==> config.mk <==
export PLATFORM = asap7
export DESIGN_NAME = hssl_cfg_pkt_rx
export DESIGN_NICKNAME = d
export VERILOG_FILES = /design/src/rtl/hssl_cfg_pkt_rx.sv
export SDC_FILE = /design/constraint.sdc
export NUM_CORES = 1
export LEC_CHECK = 0
export ABC_AREA = 1
export BUFFER_PORTS_ARGS = -buffer_cell BUFx2_ASAP7_75t_R
export CAP_MARGIN = 20
export CORE_MARGIN = 1.5
export CORE_UTILIZATION = 50
export CORNER = BC
export CTS_CLUSTER_DIAMETER = 15
export DETAILED_ROUTE_END_ITERATION = 16
export HOLD_SLACK_MARGIN = 10.0
export PLACE_DENSITY = 0.72
export SLEW_MARGIN = 20
export SYNTH_ARGS = -nofsm -noshare
export SYNTH_HDL_FRONTEND = slang
export SYNTH_SLANG_ARGS = --single-unit
export TNS_END_PERCENT = 100
==> constraint.sdc <==
# times in ps, capacitances in fF
create_clock -name clk -period 480 [get_ports clk]
set_input_delay 96 -clock clk [delete_from_list [all_inputs] [get_ports clk]]
set_output_delay 96 -clock clk [all_outputs]
set_load 0.5 [all_outputs]
==> src/rtl/hssl_cfg_pkt_rx.sv <==
// HSSL packet receiver ahead of the register bank: turns configuration packets into
// register writes and passes all other packets downstream through a 2-entry FIFO.
module hssl_cfg_pkt_rx #(
    parameter int unsigned ADR_BITS = 8,
    parameter logic [31:0] CFG_KEY  = 32'hffff_fe00,
    parameter logic [31:0] CFG_MSK  = 32'hffff_ff00
) (
    input  logic                clk,
    input  logic                reset,

    input  logic [31:0]         pkt_key_in,
    input  logic [31:0]         pkt_data_in,
    input  logic                pkt_pld_in,
    input  logic                pkt_vld_in,
    output logic                pkt_rdy_out,

    output logic [31:0]         fwd_key_out,
    output logic [31:0]         fwd_data_out,
    output logic                fwd_pld_out,
    output logic                fwd_vld_out,
    input  logic                fwd_rdy_in,

    output logic [ADR_BITS-1:0] prx_addr_out,
    output logic [31:0]         prx_wdata_out,
    output logic                prx_en_out,

    output logic                cfg_wr_cnt_out,
    output logic                cfg_err_cnt_out,
    output logic                fwd_cnt_out
);

    localparam int unsigned CNT_W = 2;

    logic             cfg_c;
    logic             in_xfer_c;
    logic             push_c;
    logic             pop_c;
    logic [CNT_W-1:0] count_q;
    logic [CNT_W-1:0] count_nxt_c;

    logic [31:0]      tail_key_q;
    logic [31:0]      tail_data_q;
    logic             tail_pld_q;

    // Classification and FIFO occupancy update.
    always_comb begin
        cfg_c       = ((pkt_key_in & CFG_MSK) == (CFG_KEY & CFG_MSK));
        in_xfer_c   = pkt_vld_in && pkt_rdy_out;
        push_c      = in_xfer_c && !cfg_c;
        pop_c       = fwd_vld_out && fwd_rdy_in;
        count_nxt_c = count_q;
        if (push_c && !pop_c) begin
            count_nxt_c = count_q + CNT_W'(1);
        end else if (pop_c && !push_c) begin
            count_nxt_c = count_q - CNT_W'(1);
        end
    end

    always_ff @(posedge clk) begin
        if (reset) begin
            count_q         <= '0;
            pkt_rdy_out     <= 1'b1;
            fwd_key_out     <= '0;
            fwd_data_out    <= '0;
            fwd_pld_out     <= 1'b0;
            fwd_vld_out     <= 1'b0;
            tail_key_q      <= '0;
            tail_data_q     <= '0;
            tail_pld_q      <= 1'b0;
            prx_addr_out    <= '0;
            prx_wdata_out   <= '0;
            prx_en_out      <= 1'b0;
            cfg_wr_cnt_out  <= 1'b0;
            cfg_err_cnt_out <= 1'b0;
            fwd_cnt_out     <= 1'b0;
        end else begin
            count_q     <= count_nxt_c;
            fwd_vld_out <= (count_nxt_c != CNT_W'(0));
            pkt_rdy_out <= (count_nxt_c != CNT_W'(2));

            // Head loads from the input when it is (or is about to be) the only entry.
            if (push_c && ((count_q == CNT_W'(0)) || ((count_q == CNT_W'(1)) && pop_c))) begin
                fwd_key_out  <= pkt_key_in;
                fwd_data_out <= pkt_data_in;
                fwd_pld_out  <= pkt_pld_in;
            end else if (pop_c && (count_q == CNT_W'(2))) begin
                fwd_key_out  <= tail_key_q;
                fwd_data_out <= tail_data_q;
                fwd_pld_out  <= tail_pld_q;
            end

            if (push_c && !pop_c && (count_q == CNT_W'(1))) begin
                tail_key_q  <= pkt_key_in;
                tail_data_q <= pkt_data_in;
                tail_pld_q  <= pkt_pld_in;
            end

            prx_en_out      <= in_xfer_c && cfg_c && pkt_pld_in;
            cfg_wr_cnt_out  <= in_xfer_c && cfg_c && pkt_pld_in;
            cfg_err_cnt_out <= in_xfer_c && cfg_c && !pkt_pld_in;
            fwd_cnt_out     <= pop_c;
            if (in_xfer_c && cfg_c && pkt_pld_in) begin
                prx_addr_out  <= pkt_key_in[ADR_BITS-1:0];
                prx_wdata_out <= pkt_data_in;
            end
        end
    end

endmodule

==> asap7_excerpts/config.mk <==
# Some lines of asap7/config.mk
# The design's config.mk overrides what is set with ?=.
export DONT_USE_CELLS          = *x1p*_ASAP7* *xp*_ASAP7*
export DONT_USE_CELLS          += SDF* ICG*
export IO_PLACER_H             ?= M4
export IO_PLACER_V             ?= M5
export PLACE_DENSITY ?= 0.60
export MIN_ROUTING_LAYER       ?= M2
export MIN_CLK_ROUTING_LAYER   ?= M4
export MAX_ROUTING_LAYER       ?= M7
==> asap7_excerpts/tech.lef <==
# Some lines of asap7/lef/asap7_tech_1x_201209.lef
LAYER M2
  TYPE ROUTING ;
  DIRECTION HORIZONTAL ;
  WIDTH 0.018 ;
  PITCH 0.045 0.036 ;
END M2
LAYER M3
  TYPE ROUTING ;
  DIRECTION VERTICAL ;
  PITCH 0.036 ;
  WIDTH 0.018 ;
END M3
LAYER M4
  TYPE ROUTING ;
  DIRECTION HORIZONTAL ;
  PITCH 0.048 ;
  WIDTH 0.024 ;
END M4
LAYER M5
  TYPE ROUTING ;
  DIRECTION VERTICAL ;
  PITCH 0.048 ;
  WIDTH 0.024 ;
END M5
LAYER M6
  TYPE ROUTING ;
  DIRECTION HORIZONTAL ;
  PITCH 0.064 ;
  WIDTH 0.032 ;
END M6
LAYER M7
  TYPE ROUTING ;
  DIRECTION VERTICAL ;
  PITCH 0.064 ;
  WIDTH 0.032 ;
  TYPE ROUTING ;
  DIRECTION VERTICAL ;
END M7
# Some lines of asap7/lef/asap7sc7p5t_28_R_1x_220121a.lef
SITE asap7sc7p5t
  CLASS CORE ;
  SIZE 0.054 BY 0.270 ;
END asap7sc7p5t
==> asap7_excerpts/setRC.tcl <==
# Some lines of asap7/setRC.tcl
# Resistance in kohm and capacitance in fF, per um of wire. Final timing uses extracted values instead.
set_layer_rc -layer M2 -resistance 4.62311E-02 -capacitance 1.84542E-01
set_layer_rc -layer M3 -resistance 3.63251E-02 -capacitance 1.53955E-01
set_layer_rc -layer M4 -resistance 2.03083E-02 -capacitance 1.89434E-01
set_layer_rc -layer M5 -resistance 1.93005E-02 -capacitance 1.71593E-01
set_layer_rc -layer M6 -resistance 1.18619E-02 -capacitance 1.76146E-01
set_layer_rc -layer M7 -resistance 1.25311E-02 -capacitance 1.47030E-01
set_wire_rc -signal -resistance 3.23151E-02 -capacitance 1.73323E-01
set_wire_rc -clock -resistance 5.13971E-02 -capacitance 1.44549E-01
==> asap7_excerpts/cells.lib <==
/* An excerpt, not the whole library; the values are those that the flow read. It holds, for a
   selection of cell families, the type with the most total area after synthesis (run 1). Some cells
   of the worst setup path after synthesis (run 1) are included. Delay tables are given for some
   arcs of that path, cut to the rows and columns near its slews and loads. Where several tables fit
   an arc's edges, the slowest sets its delay; tables that set no delay on this path are left out.
   Further tables are examples, with their first few index points only. Units and nominal
   conditions, the same in each file, are given once. Other cells, attributes and tables are
   omitted. */
/* asap7/lib/NLDM/asap7sc7p5t_AO_RVT_FF_nldm_211120.lib.gz */
library (asap7sc7p5t_AO_RVT_FF_nldm_211120) {
  delay_model : table_lookup;
  capacitive_load_unit (1,ff);
  leakage_power_unit : "1pW";
  time_unit : "1ps";
  voltage_unit : "1V";
  nom_temperature : 0;
  nom_voltage : 0.77;
  operating_conditions (PVT_0P77V_0C) {
    process : 1;
    temperature : 0;
    voltage : 0.77;
  }
  lu_table_template (delay_template_7x7_x1) {
    variable_1 : input_net_transition;
    variable_2 : total_output_net_capacitance;
  }
  power_lut_template (power_template_7x7_x1) {
    variable_1 : input_transition_time;
    variable_2 : total_output_net_capacitance;
  }
  cell (AOI21x1_ASAP7_75t_R) {
    area : 0.11664;
    leakage_power () {
      value : 80.7926;
    }
    pin (Y) {
      direction : output;
      function : "(!A1 * !B) + (!A2 * !B)";
      timing () {
        related_pin : "B";
        timing_sense : negative_unate;
        timing_type : combinational;
        when : "(A1 * !A2)";
        cell_fall (delay_template_7x7_x1) {
          index_1 ("10, 20");
          index_2 ("0.72, 1.44");
          values ( \
            "6.48864, 8.12205", \
            "8.177, 10.2935" \
          );
        }
      }
      internal_power () {
        related_pin : "B";
        when : "(!A1 * !A2)";
        rise_power (power_template_7x7_x1) {
          index_1 ("5, 10, 20");
          index_2 ("0.36, 0.72");
          values ( \
            "0.3248, 0.329582", \
            "0.319334, 0.321987", \
            "0.323579, 0.324528" \
          );
        }
      }
    }
    pin (A1) {
      direction : input;
      capacitance : 1.23979;
      rise_capacitance : 1.22328;
      fall_capacitance : 1.23979;
    }
    pin (A2) {
      direction : input;
      capacitance : 1.08977;
      rise_capacitance : 1.08884;
      fall_capacitance : 1.08977;
    }
    pin (B) {
      direction : input;
      capacitance : 1.24162;
      rise_capacitance : 1.24162;
      fall_capacitance : 1.23913;
    }
  }
}
/* asap7/lib/NLDM/asap7sc7p5t_INVBUF_RVT_FF_nldm_220122.lib.gz */
library (asap7sc7p5t_INVBUF_RVT_FF_nldm_211120) {
  lu_table_template (delay_template_7x7_x1) {
    variable_1 : input_net_transition;
    variable_2 : total_output_net_capacitance;
  }
  cell (BUFx6f_ASAP7_75t_R) {
    area : 0.1458;
    pin (Y) {
      direction : output;
      function : "A";
      timing () {
        related_pin : "A";
        timing_sense : positive_unate;
        timing_type : combinational;
        cell_rise (delay_template_7x7_x1) {
          index_1 ("10, 20, 40");
          index_2 ("5.76, 11.52");
          values ( \
            "14.4453, 17.3573", \
            "17.0001, 19.9247", \
            "20.5212, 23.5191" \
          );
        }
      }
    }
    pin (A) {
      direction : input;
      capacitance : 1.33316;
      rise_capacitance : 1.33316;
      fall_capacitance : 1.32962;
    }
  }
  cell (INVx1_ASAP7_75t_R) {
    area : 0.04374;
    leakage_power () {
      value : 32.6162;
    }
    pin (Y) {
      direction : output;
      function : "!A";
    }
    pin (A) {
      direction : input;
      capacitance : 0.683716;
      rise_capacitance : 0.683678;
      fall_capacitance : 0.683716;
    }
  }
}
/* asap7/lib/NLDM/asap7sc7p5t_SIMPLE_RVT_FF_nldm_211120.lib.gz */
library (asap7sc7p5t_SIMPLE_RVT_FF_nldm_250407) {
  lu_table_template (delay_template_7x7) {
    variable_1 : input_net_transition;
    variable_2 : total_output_net_capacitance;
  }
  cell (NAND2x1_ASAP7_75t_R) {
    area : 0.08748;
    pin (Y) {
      direction : output;
      function : "(!A) + (!B)";
      timing () {
        related_pin : "A";
        timing_sense : negative_unate;
        timing_type : combinational;
        cell_rise (delay_template_7x7) {
          index_1 ("5, 10");
          index_2 ("1.44, 2.88");
          values ( \
            "9.7572, 13.6493", \
            "11.4082, 15.3268" \
          );
        }
      }
    }
    pin (A) {
      direction : input;
      capacitance : 1.07898;
      rise_capacitance : 1.07898;
      fall_capacitance : 1.04531;
    }
    pin (B) {
      direction : input;
      capacitance : 1.08055;
      rise_capacitance : 1.07894;
      fall_capacitance : 1.08055;
    }
  }
  cell (NOR2x2_ASAP7_75t_R) {
    area : 0.1458;
    pin (Y) {
      direction : output;
      function : "(!A * !B)";
      timing () {
        related_pin : "A";
        timing_sense : negative_unate;
        timing_type : combinational;
        cell_fall (delay_template_7x7) {
          index_1 ("5, 10, 20");
          index_2 ("1.44, 2.88");
          values ( \
            "6.93264, 8.73211", \
            "8.44666, 10.2645", \
            "10.7156, 13.02" \
          );
        }
      }
    }
    pin (A) {
      direction : input;
      capacitance : 2.10831;
      rise_capacitance : 2.03878;
      fall_capacitance : 2.10831;
    }
    pin (B) {
      direction : input;
      capacitance : 2.22658;
      rise_capacitance : 2.22658;
      fall_capacitance : 2.22236;
    }
  }
}
/* asap7/lib/NLDM/asap7sc7p5t_SEQ_RVT_FF_nldm_220123.lib */
library (asap7sc7p5t_SEQ_RVT_FF_nldm_220123) {
  power_lut_template (passive_power_template_7x1) {
    variable_1 : input_transition_time;
  }
  cell (DFFHQNx1_ASAP7_75t_R) {
    area : 0.2916;
    leakage_power () {
      value : 150.698;
    }
    pin (QN) {
      direction : output;
      function : "IQN";
    }
    pin (CLK) {
      direction : input;
      capacitance : 0.52201;
      rise_capacitance : 0.517449;
      fall_capacitance : 0.52201;
      internal_power () {
        when : "(!D * !QN)";
        fall_power (passive_power_template_7x1) {
          index_1 ("5, 10, 20");
          values ( \
            "0.729938, 0.724046, 0.718802" \
          );
        }
      }
    }
    pin (D) {
      direction : input;
      capacitance : 0.62135;
      rise_capacitance : 0.62135;
      fall_capacitance : 0.619256;
    }
    ff (IQN,IQNN) {
      clocked_on : "CLK";
      next_state : "!D";
    }
  }
}
# After elaboration in Yosys (flattened, before gate mapping)
# Cells that the tools add are included.
# totals
register_bits	177
inputBits	69
word_cells	48
# classes
add_sub_neg	2
n_eq_ne	4
mux	8
n_reduce_logical	20
# ops
op	count
32-bit 2-to-1 mux	4
24-bit equality test, second input constant	1
1-bit logical AND	12
1-bit logical NOT	4
2-bit 2-to-1 mux	2
2-bit nonzero test	2
2-bit by 1-bit adder with 2-bit output, second input constant	1
2-bit by 1-bit equality test with 1-bit output, second input constant	1
2-bit equality test, second input constant	1
2-bit logical NOT	1
1-bit 2-to-1 mux	2
2-bit inequality test, second input constant	1
2-bit by 1-bit subtractor with 2-bit output, second input constant	1
1-bit logical OR	1

# Longest topological paths before layout
# Gate-level depths: netlist (run 1).
# logic_depth
ltp_word	8
depth_mapped	11
depth_no_buf	10

# Least setup slack after synthesis (run 1)
# No wires, ideal clock.
# synth_path
path_type	input-to-reg
from	in pkt_key_in[28]
to	reg fwd_key_out[21]
arrival_time_ps	237.2
path_slack_ps	228.9
cell_stages	10
path_cell_list	NAND2x1 -> NOR2x2 -> NAND2x1 -> NOR2x1 -> AOI21x1 -> BUFx6f -> BUFx6f -> AND3x1 -> AOI21x1 -> AOI21x1
# synth_between
elab_chain_cells	5
elab_cells_between_ends	6
classes_between	eq/ne: 1; mux: 1; reduce/logical: 4
# synth_rtl
item	line_no	rtl
start, declared	11	input logic [31:0] pkt_key_in,
24-bit equality test (*)	47	cfg_c = ((pkt_key_in & CFG_MSK) == (CFG_KEY & CFG_MSK));
1-bit logical NOT (*)	49	push_c = in_xfer_c && !cfg_c;
1-bit logical AND (*)	49	
1-bit logical AND (*)	82	if (push_c && ((count_q == CNT_W'(0)) || ((count_q == CNT_W'(1)) && pop_c))) begin
32-bit 2-to-1 mux / 2-bit nonzero test (equally long branches)	--	
end signal, assigned	83	fwd_key_out <= pkt_key_in;
end signal, assigned	87	fwd_key_out <= tail_key_q;
end, declared	17	output logic [31:0] fwd_key_out,
# Every way passes the cells marked *; elsewhere a longest branch is shown, timed or not.
# A chain may end at the register's enable or synchronous reset.

# Final worst setup path (run 1)
# layout_path
from	in pkt_key_in[27]
to	reg fwd_data_out[10]
# layout_between
elab_chain_cells	5
elab_cells_between_ends	6
classes_between	eq/ne: 1; mux: 1; reduce/logical: 4
# layout_rtl
item	line_no	rtl
24-bit equality test (*)	47	
1-bit logical NOT (*)	49	
1-bit logical AND (*)	49	
1-bit logical AND (*)	82	
32-bit 2-to-1 mux / 2-bit nonzero test (equally long branches)	--	
end signal, assigned	84	fwd_data_out <= pkt_data_in;
end signal, assigned	88	fwd_data_out <= tail_data_q;
end, declared	18	output logic [31:0] fwd_data_out,
# Marked as above.

# Use of the excerpt's cells after synthesis (run 1)
# synth_cell_usage
cell_type	count	total_area_um2
DFFHQNx1	177	51.613
AOI21x1	201	23.445
INVx1	222	9.710
NAND2x1	62	5.424
BUFx6f	12	1.750
NOR2x2	3	0.437
types not in the excerpt (16)	327	36.712
all cells	1004	129.091

# Slew, load and delay along the worst setup path after synthesis (run 1)
# No wires, ideal clock.
# synth_launch
path_type	input-to-reg
port_arrival_ps	96.0
# synth_path_arcs
cell_type	pins	edge_in_out	input_slew_ps	fanout	load_cap_fF	cell_delay_ps
NAND2x1	A->Y	fall->rise	0.0	1	2.04	9.7
NOR2x2	A->Y	rise->fall	16.6	2	2.42	11.4
NAND2x1	B->Y	fall->rise	12.6	2	2.41	13.4
NOR2x1	B->Y	rise->fall	20.3	2	1.74	12.4
AOI21x1	A2->Y	fall->rise	14.5	3	4.64	19.9
BUFx6f	A->Y	rise->rise	32.7	10	11.03	21.9
BUFx6f	A->Y	rise->rise	15.0	10	7.39	16.6
AND3x1	A->Y	rise->rise	10.9	1	1.24	19.4
AOI21x1	B->Y	rise->fall	12.2	1	1.09	7.8
AOI21x1	A2->Y	fall->rise	11.1	1	0.62	8.7
# synth_path_end
arrival_time_ps	237.2
required_ps	466.1
path_slack_ps	228.9

==> flow_metrics.tcl, run 1 <==
set metrics [dict create \
    clkLatencyLatePin_ps 63 \
    clockBufferDepth 2 \
    max_clock_freq_mhz 3290 \
    finalCritPeriodShare_pct 63.2 \
    holdCritPathClass "reg2reg" \
    holdBufCountCts 0 \
    skew_ps 3.86 \
    path_clk_slew_ps 15 \
    synth_cells 1004 \
    synth-seq-cells 177 \
    hp-start "tail_key_q[20]" \
    cts_tree "done" \
    slew_headroom_pct 5.96 \
    critPathArrivalTime_ps 348 \
    die_h_um 19.1 \
    num_rows 59 \
    irDropWorstVdd_mv 4.02 \
    grt_overflow 0 \
    max_slew.worst_pin.slew_ps 301 \
    netlist.area_leader.share_pct 40.0 \
    cap_viol_max_count 0 \
    post-place-ws_ps 123 \
    first_pass_iters 4 \
    grt_pass1_wl_mm 4.01 \
    cp-start-kind "primary input" \
    synth.distinct_cells 22 \
    place.port_buffers 179 \
    netlist_area_um2 129 \
    rr_endpoint "fwd_data_out[20]" \
    dp_hpwl_mm 1.82 \
    cts_resized 0 \
    fin_tns_setup_ps 0 \
    synth_area_leaders "DFFHQNx1, AOI21x1, INVx1" \
    routed_wl_mm 2.49 \
    yosysSeqAreaShare_pct 40.0 \
    cellPowerDensity_nw_per_um2 12100 \
    num_vias 8224 \
    syn_nets 1073 \
    nNetsFinal 1222 \
    rsz0062_at_grt "no" \
    cts.sinks 177 \
    syn2layout_area_growth_pct 14.6 \
    r2r_cells 7 \
    grt_max_degree 81 \
    r2r-start "count_q[0]" \
    crit_required_ps 524 \
    fin_util_pct 57.9 \
    die_area_um2 364 \
    grt_pass1_vias 7868 \
    drive_gt1_share_pct 23.2 \
    fin_ws_ps 176 \
    drt-vias-per-instance 6.40 \
    diodes 0 \
    cts.htree.levels 4 \
    hold_ws_ps 36.0 \
    critPathKind "in2reg" \
    end_kind "flop" \
    core-area_um2 255 \
    grt_use_total_pct 8.45 \
    cts_root_buf "BUFx4" \
    status "finished clean" \
    hold_path_end "tail_key_q[20]" \
    min_period_ps 304 \
    route.detailed.drc 0 \
    p_leak_uw 0.0852 \
    routedWlPerCell_um 1.94 \
    gp_congestion 0.525 \
    io_pins 180 \
    drv_slew 0 \
    die_x_um 19.1 \
    initial_utilization_pct 50.5 \
    numCtsBuffers 17 \
    holdPathStages 1 \
    rrSetupSlack_ps 181 \
    hold_violations 0 \
    antenna_left 0 \
    placedInstanceArea_um2 141 \
    synth_top_area_cell "DFFHQNx1" \
    yosysWarnings 1 \
    fill_cells 1445 \
    syn-mean-instance-area_um2 0.129 \
    first_iter_violations 121 \
    finalSetupViolations 0 \
    final_cell_area_um2 148 \
    postCtsSetupRepairBufs 0 \
    crit_fanout 23 \
]
-- routing by layer --
metal	track usage, %	vias up	routed length, um
M1	-	3415	-
M2	19.4	4321	1030
M3	15.7	385	1120
M4	3.39	103	215
M5	3.03	0	122
M6	0	0	0
M7	0	-	0
-- sequential cells by signal, indices dropped and copies added (netlist names) --
name,count
tail_data_q,32
tail_pld_q,1
fwd_cnt_out,1
fwd_data_out,32
prx_addr_out,8
count_q,2
cfg_wr_cnt_out,1
pkt_rdy_out,1
prx_wdata_out,32
cfg_err_cnt_out,1
fwd_key_out,32
fwd_vld_out,1
tail_key_q,32
fwd_pld_out,1
-- cells in the final DEF, fill, tap and decap left out, types with 5 or more instances in the layout --
| cell | count |
|---|---|
| BUFx3 | 12 |
| DFFHQNx1 | 177 |
| BUFx10 | 16 |
| INVx1 | 221 |
| NOR2x1 | 95 |
| AOI21x1 | 201 |
| AOI211x1 | 40 |
| AND3x1 | 25 |
| BUFx6f | 7 |
| BUFx24 | 5 |
| NAND2x2 | 25 |
| BUFx2 | 179 |
| NAND2x1 | 62 |
| OAI21x1 | 70 |
-- synthesized netlist by cell type, drive strengths merged --
| cell | number |
|---|---|
| OAI21 | 70 |
| AND2 | 5 |
| AOI211 | 40 |
| NOR2 | 98 |
| DFFHQN | 177 |
| NAND3 | 3 |
| XOR2 | 1 |
| AOI21 | 201 |
| NOR3 | 2 |
| BUF | 67 |
| INV | 224 |
| NAND2 | 87 |
| AND3 | 28 |
| OA21 | 1 |
-- how the worst max path moves through the flow --
stage,from,to,slack (ps),cells after the start
5_1_grt,pkt_key_in[27],fwd_data_out[17],172,11
3_5_place_dp,pkt_key_in[27],fwd_pld_out,123,11
2_1_floorplan,pkt_key_in[28],fwd_key_out[21],229,10
4_1_cts,pkt_key_in[27],fwd_pld_out,181,11
6_report,pkt_key_in[27],fwd_data_out[10],176,11
3_3_place_gp,pkt_key_in[27],fwd_pld_out,129,11
-- critical path, stage by stage --
cell and delay, ps:
BUFx2 15, NAND2x1 15, NOR2x2 12, NAND2x1 16, NOR2x1 14, AOI21x1 42
NAND2x2 51, BUFx6f 37, NOR2x1 15, AOI21x1 9, AOI21x1 11
-- cells by family after synthesis --
kind of cell	share of synthesized area, %
buffers and inverters	13.0
AOI/OAI and AO/OA	30.0
xor gates and xnor gates	0.124
DFF	40.0
and+or+nand+nor	16.9
-- where the power goes --
part	internal, uW	switching (uW)	total (uW)
clock network	368	235	603
logic	167	308	475
registers	672	33.7	706
total	1210	577	1780
-- through the flow --
stage          power [uW]  instances
2_1_floorplan        1150       1004
3_3_place_gp         1200       1252
3_5_place_dp         1200       1252
4_1_cts              1790       1284
5_1_grt              1830       1284
6_report             1780       1284
-- area by class of cell --
cell class	count	area, um2	area share, %
Multi-Input combinational cell	536	60.7	41.0
Inverter	224	9.86	6.66
Clock buffer	25	5.98	4.04
Timing Repair Buffer	197	15.0	10.2
Clock inverter	7	1.36	0.916
Sequential cell	177	51.6	34.9
Tap cell	118	3.44	2.33
Power figures use the tool's default switching activity.
==> run 2: changes to the inputs <==
--- a/config.mk
+++ b/config.mk
@@ -14,7 +14,7 @@
 export CTS_CLUSTER_DIAMETER = 15
 export DETAILED_ROUTE_END_ITERATION = 16
 export HOLD_SLACK_MARGIN = 10.0
-export PLACE_DENSITY = 0.72
+export PLACE_DENSITY = 0.75
 export SLEW_MARGIN = 20
 export SYNTH_ARGS = -nofsm -noshare
 export SYNTH_HDL_FRONTEND = slang
==> constraint.sdc (replaced) <==
# times in ps, capacitances in fF
create_clock -name clk -period 260 [get_ports clk]
set_input_delay 52 -clock clk [delete_from_list [all_inputs] [get_ports clk]]
set_output_delay 52 -clock clk [all_outputs]
set_load 0.5 [all_outputs]
==> run 2 against run 1 <==
Compared with the run above:
- first-iteration DRC count is 36% lower
- utilization increased by 2.6 points
- clock power grew 58%
- via count rose by 6.6%
- register-to-register slack got worse by 130 ps
- critical path type is now reg2reg
- critical endpoint is now fwd_data_out[20]
- highest routed layer unchanged
==> flow_metrics.tcl, run 2 (synthesized netlist as in run 1, its figures left out) <==
set metrics [dict create \
    initial_utilization_pct 50.5 \
    post-place-ws_ps 14.1 \
    finalNonFillerCells 1364 \
    crit_required_ps 308 \
    cellPowerDensity_nw_per_um2 20700 \
    r2r_cells 7 \
    irDropWorstVdd_mv 9.20 \
    place.port_buffers 179 \
    end_kind "flop" \
    postCtsSetupRepairBufs 0 \
    fin_ws_ps 51.4 \
    r2r-start "count_q[0]" \
    die_area_um2 364 \
    cp-start-kind "flop" \
    die_x_um 19.1 \
    skew_ps 4.75 \
    num_rows 59 \
    grt_max_degree 66 \
    final_cell_mix "BUFx2, INVx1, AOI21x1" \
    cts.htree.levels 4 \
    routedWlPerCell_um 1.87 \
    holdPathStages 4 \
    nNetsFinal 1302 \
    numPlacedInstances 1266 \
    p_leak_uw 0.0907 \
    core-area_um2 255 \
    io_pins 180 \
    cts_resized 0 \
    diodes 0 \
    antenna_left 0 \
    path_clk_slew_ps 16 \
    min_period_ps 209 \
    syn2layout_area_growth_pct 19.8 \
    finalCritPeriodShare_pct 80.2 \
    critPathLaunch "count_q[0]" \
    numCtsBuffers 17 \
    routed_wl_mm 2.55 \
    hold_violations 0 \
    drive_gt1_share_pct 28.1 \
    clkLatencyLatePin_ps 63 \
    route.detailed.drc 0 \
    max_slew.worst_pin.slew_ps 166 \
    clockBufferDepth 2 \
    grt_pass1_wl_mm 4.16 \
    grt_pass1_vias 8397 \
    max_clock_freq_mhz 4790 \
    rr_endpoint "fwd_data_out[20]" \
    drt-vias-per-instance 6.43 \
    critPathKind "reg2reg" \
    critPathArrivalTime_ps 257 \
    crit_path_end "fwd_data_out[20]" \
    grt_use_total_pct 8.62 \
    finalSetupViolations 0 \
    holdCritPathClass "in2reg" \
    cts_tree "done" \
    layout_commonest_cell "BUFx2" \
    rrSetupSlack_ps 51 \
    drv_slew 0 \
    cts.sinks 177 \
    first_pass_iters 2 \
    rsz0062_at_grt "no" \
    cap_viol_max_count 0 \
    grt_overflow 0 \
    gp_congestion 0.535 \
    num_vias 8764 \
    status "finished clean" \
    die_h_um 19.1 \
    slew_headroom_pct 48.0 \
    fin_tns_setup_ps 0 \
    dp_hpwl_mm 1.86 \
    cts_root_buf "BUFx4" \
    crit_fanout 33 \
    first_iter_violations 77 \
]
-- run 2: how the worst min path moves through the flow --
stage,from,end
2_1_floorplan,tail_key_q[10],tail_key_q[10]
6_report,pkt_key_in[3],tail_key_q[3]
3_5_place_dp,tail_data_q[15],tail_data_q[15]
4_1_cts,pkt_key_in[3],tail_key_q[3]
3_3_place_gp,tail_data_q[15],tail_data_q[15]
5_1_grt,pkt_key_in[3],tail_key_q[3]
-- run 2: worst max-delay path: stages, from the launching register on --
cell	delay [ps]
DFFHQNx1	47
INVx1	18
NOR2x1	13
AND2x2	22
AOI21x1	25
BUFx24	29
NAND2x1	13
AOI21x1	10
-- run 2: what timing repair did --
item,4_1_cts,5_1_grt
endpoints found under the setup margin,0,0
hold buffers,66,0
endpoints found under the hold margin,85,0
-- run 2: per-layer routing --
layer  track usage [%]  wire length [um]
M6                   0                 0
M7                   0                 0
M2                19.9              1050
M3                16.9              1200
M5                2.29                95
M4                2.94               204
-- run 2: report_power, final --
| group | leakage, uW | internal [uW] | switching (uW) |
|---|---|---|---|
| sequential | 0.0290 | 1240 | 62.8 |
| combinational | 0.0566 | 366 | 584 |
| clock | 0.00515 | 518 | 436 |
-- run 2: layout make-up --
class,count,area (um2)
inverter,224,9.86
multi-input combinational,536,60.7
fill,1305,101
timing repair buffer,277,22.6
clock inverter,10,1.87
clock buffer,22,4.55
sequential,177,51.6
tap,118,3.44
-- run 2: through the flow --
step | power [uW] | instance area [um2] | hold WS [ps] | util, %
floorplan | 2110 | 129 | 35.1 | -
global placement | 2270 | 143 | 35.9 | 56.1
detailed placement | 2270 | 143 | 36.2 | 56.1
CTS | 3220 | 155 | 13.6 | 60.5
global route | 3300 | 155 | 12.3 | 60.5
finish | 3210 | 155 | 14.7 | 60.5
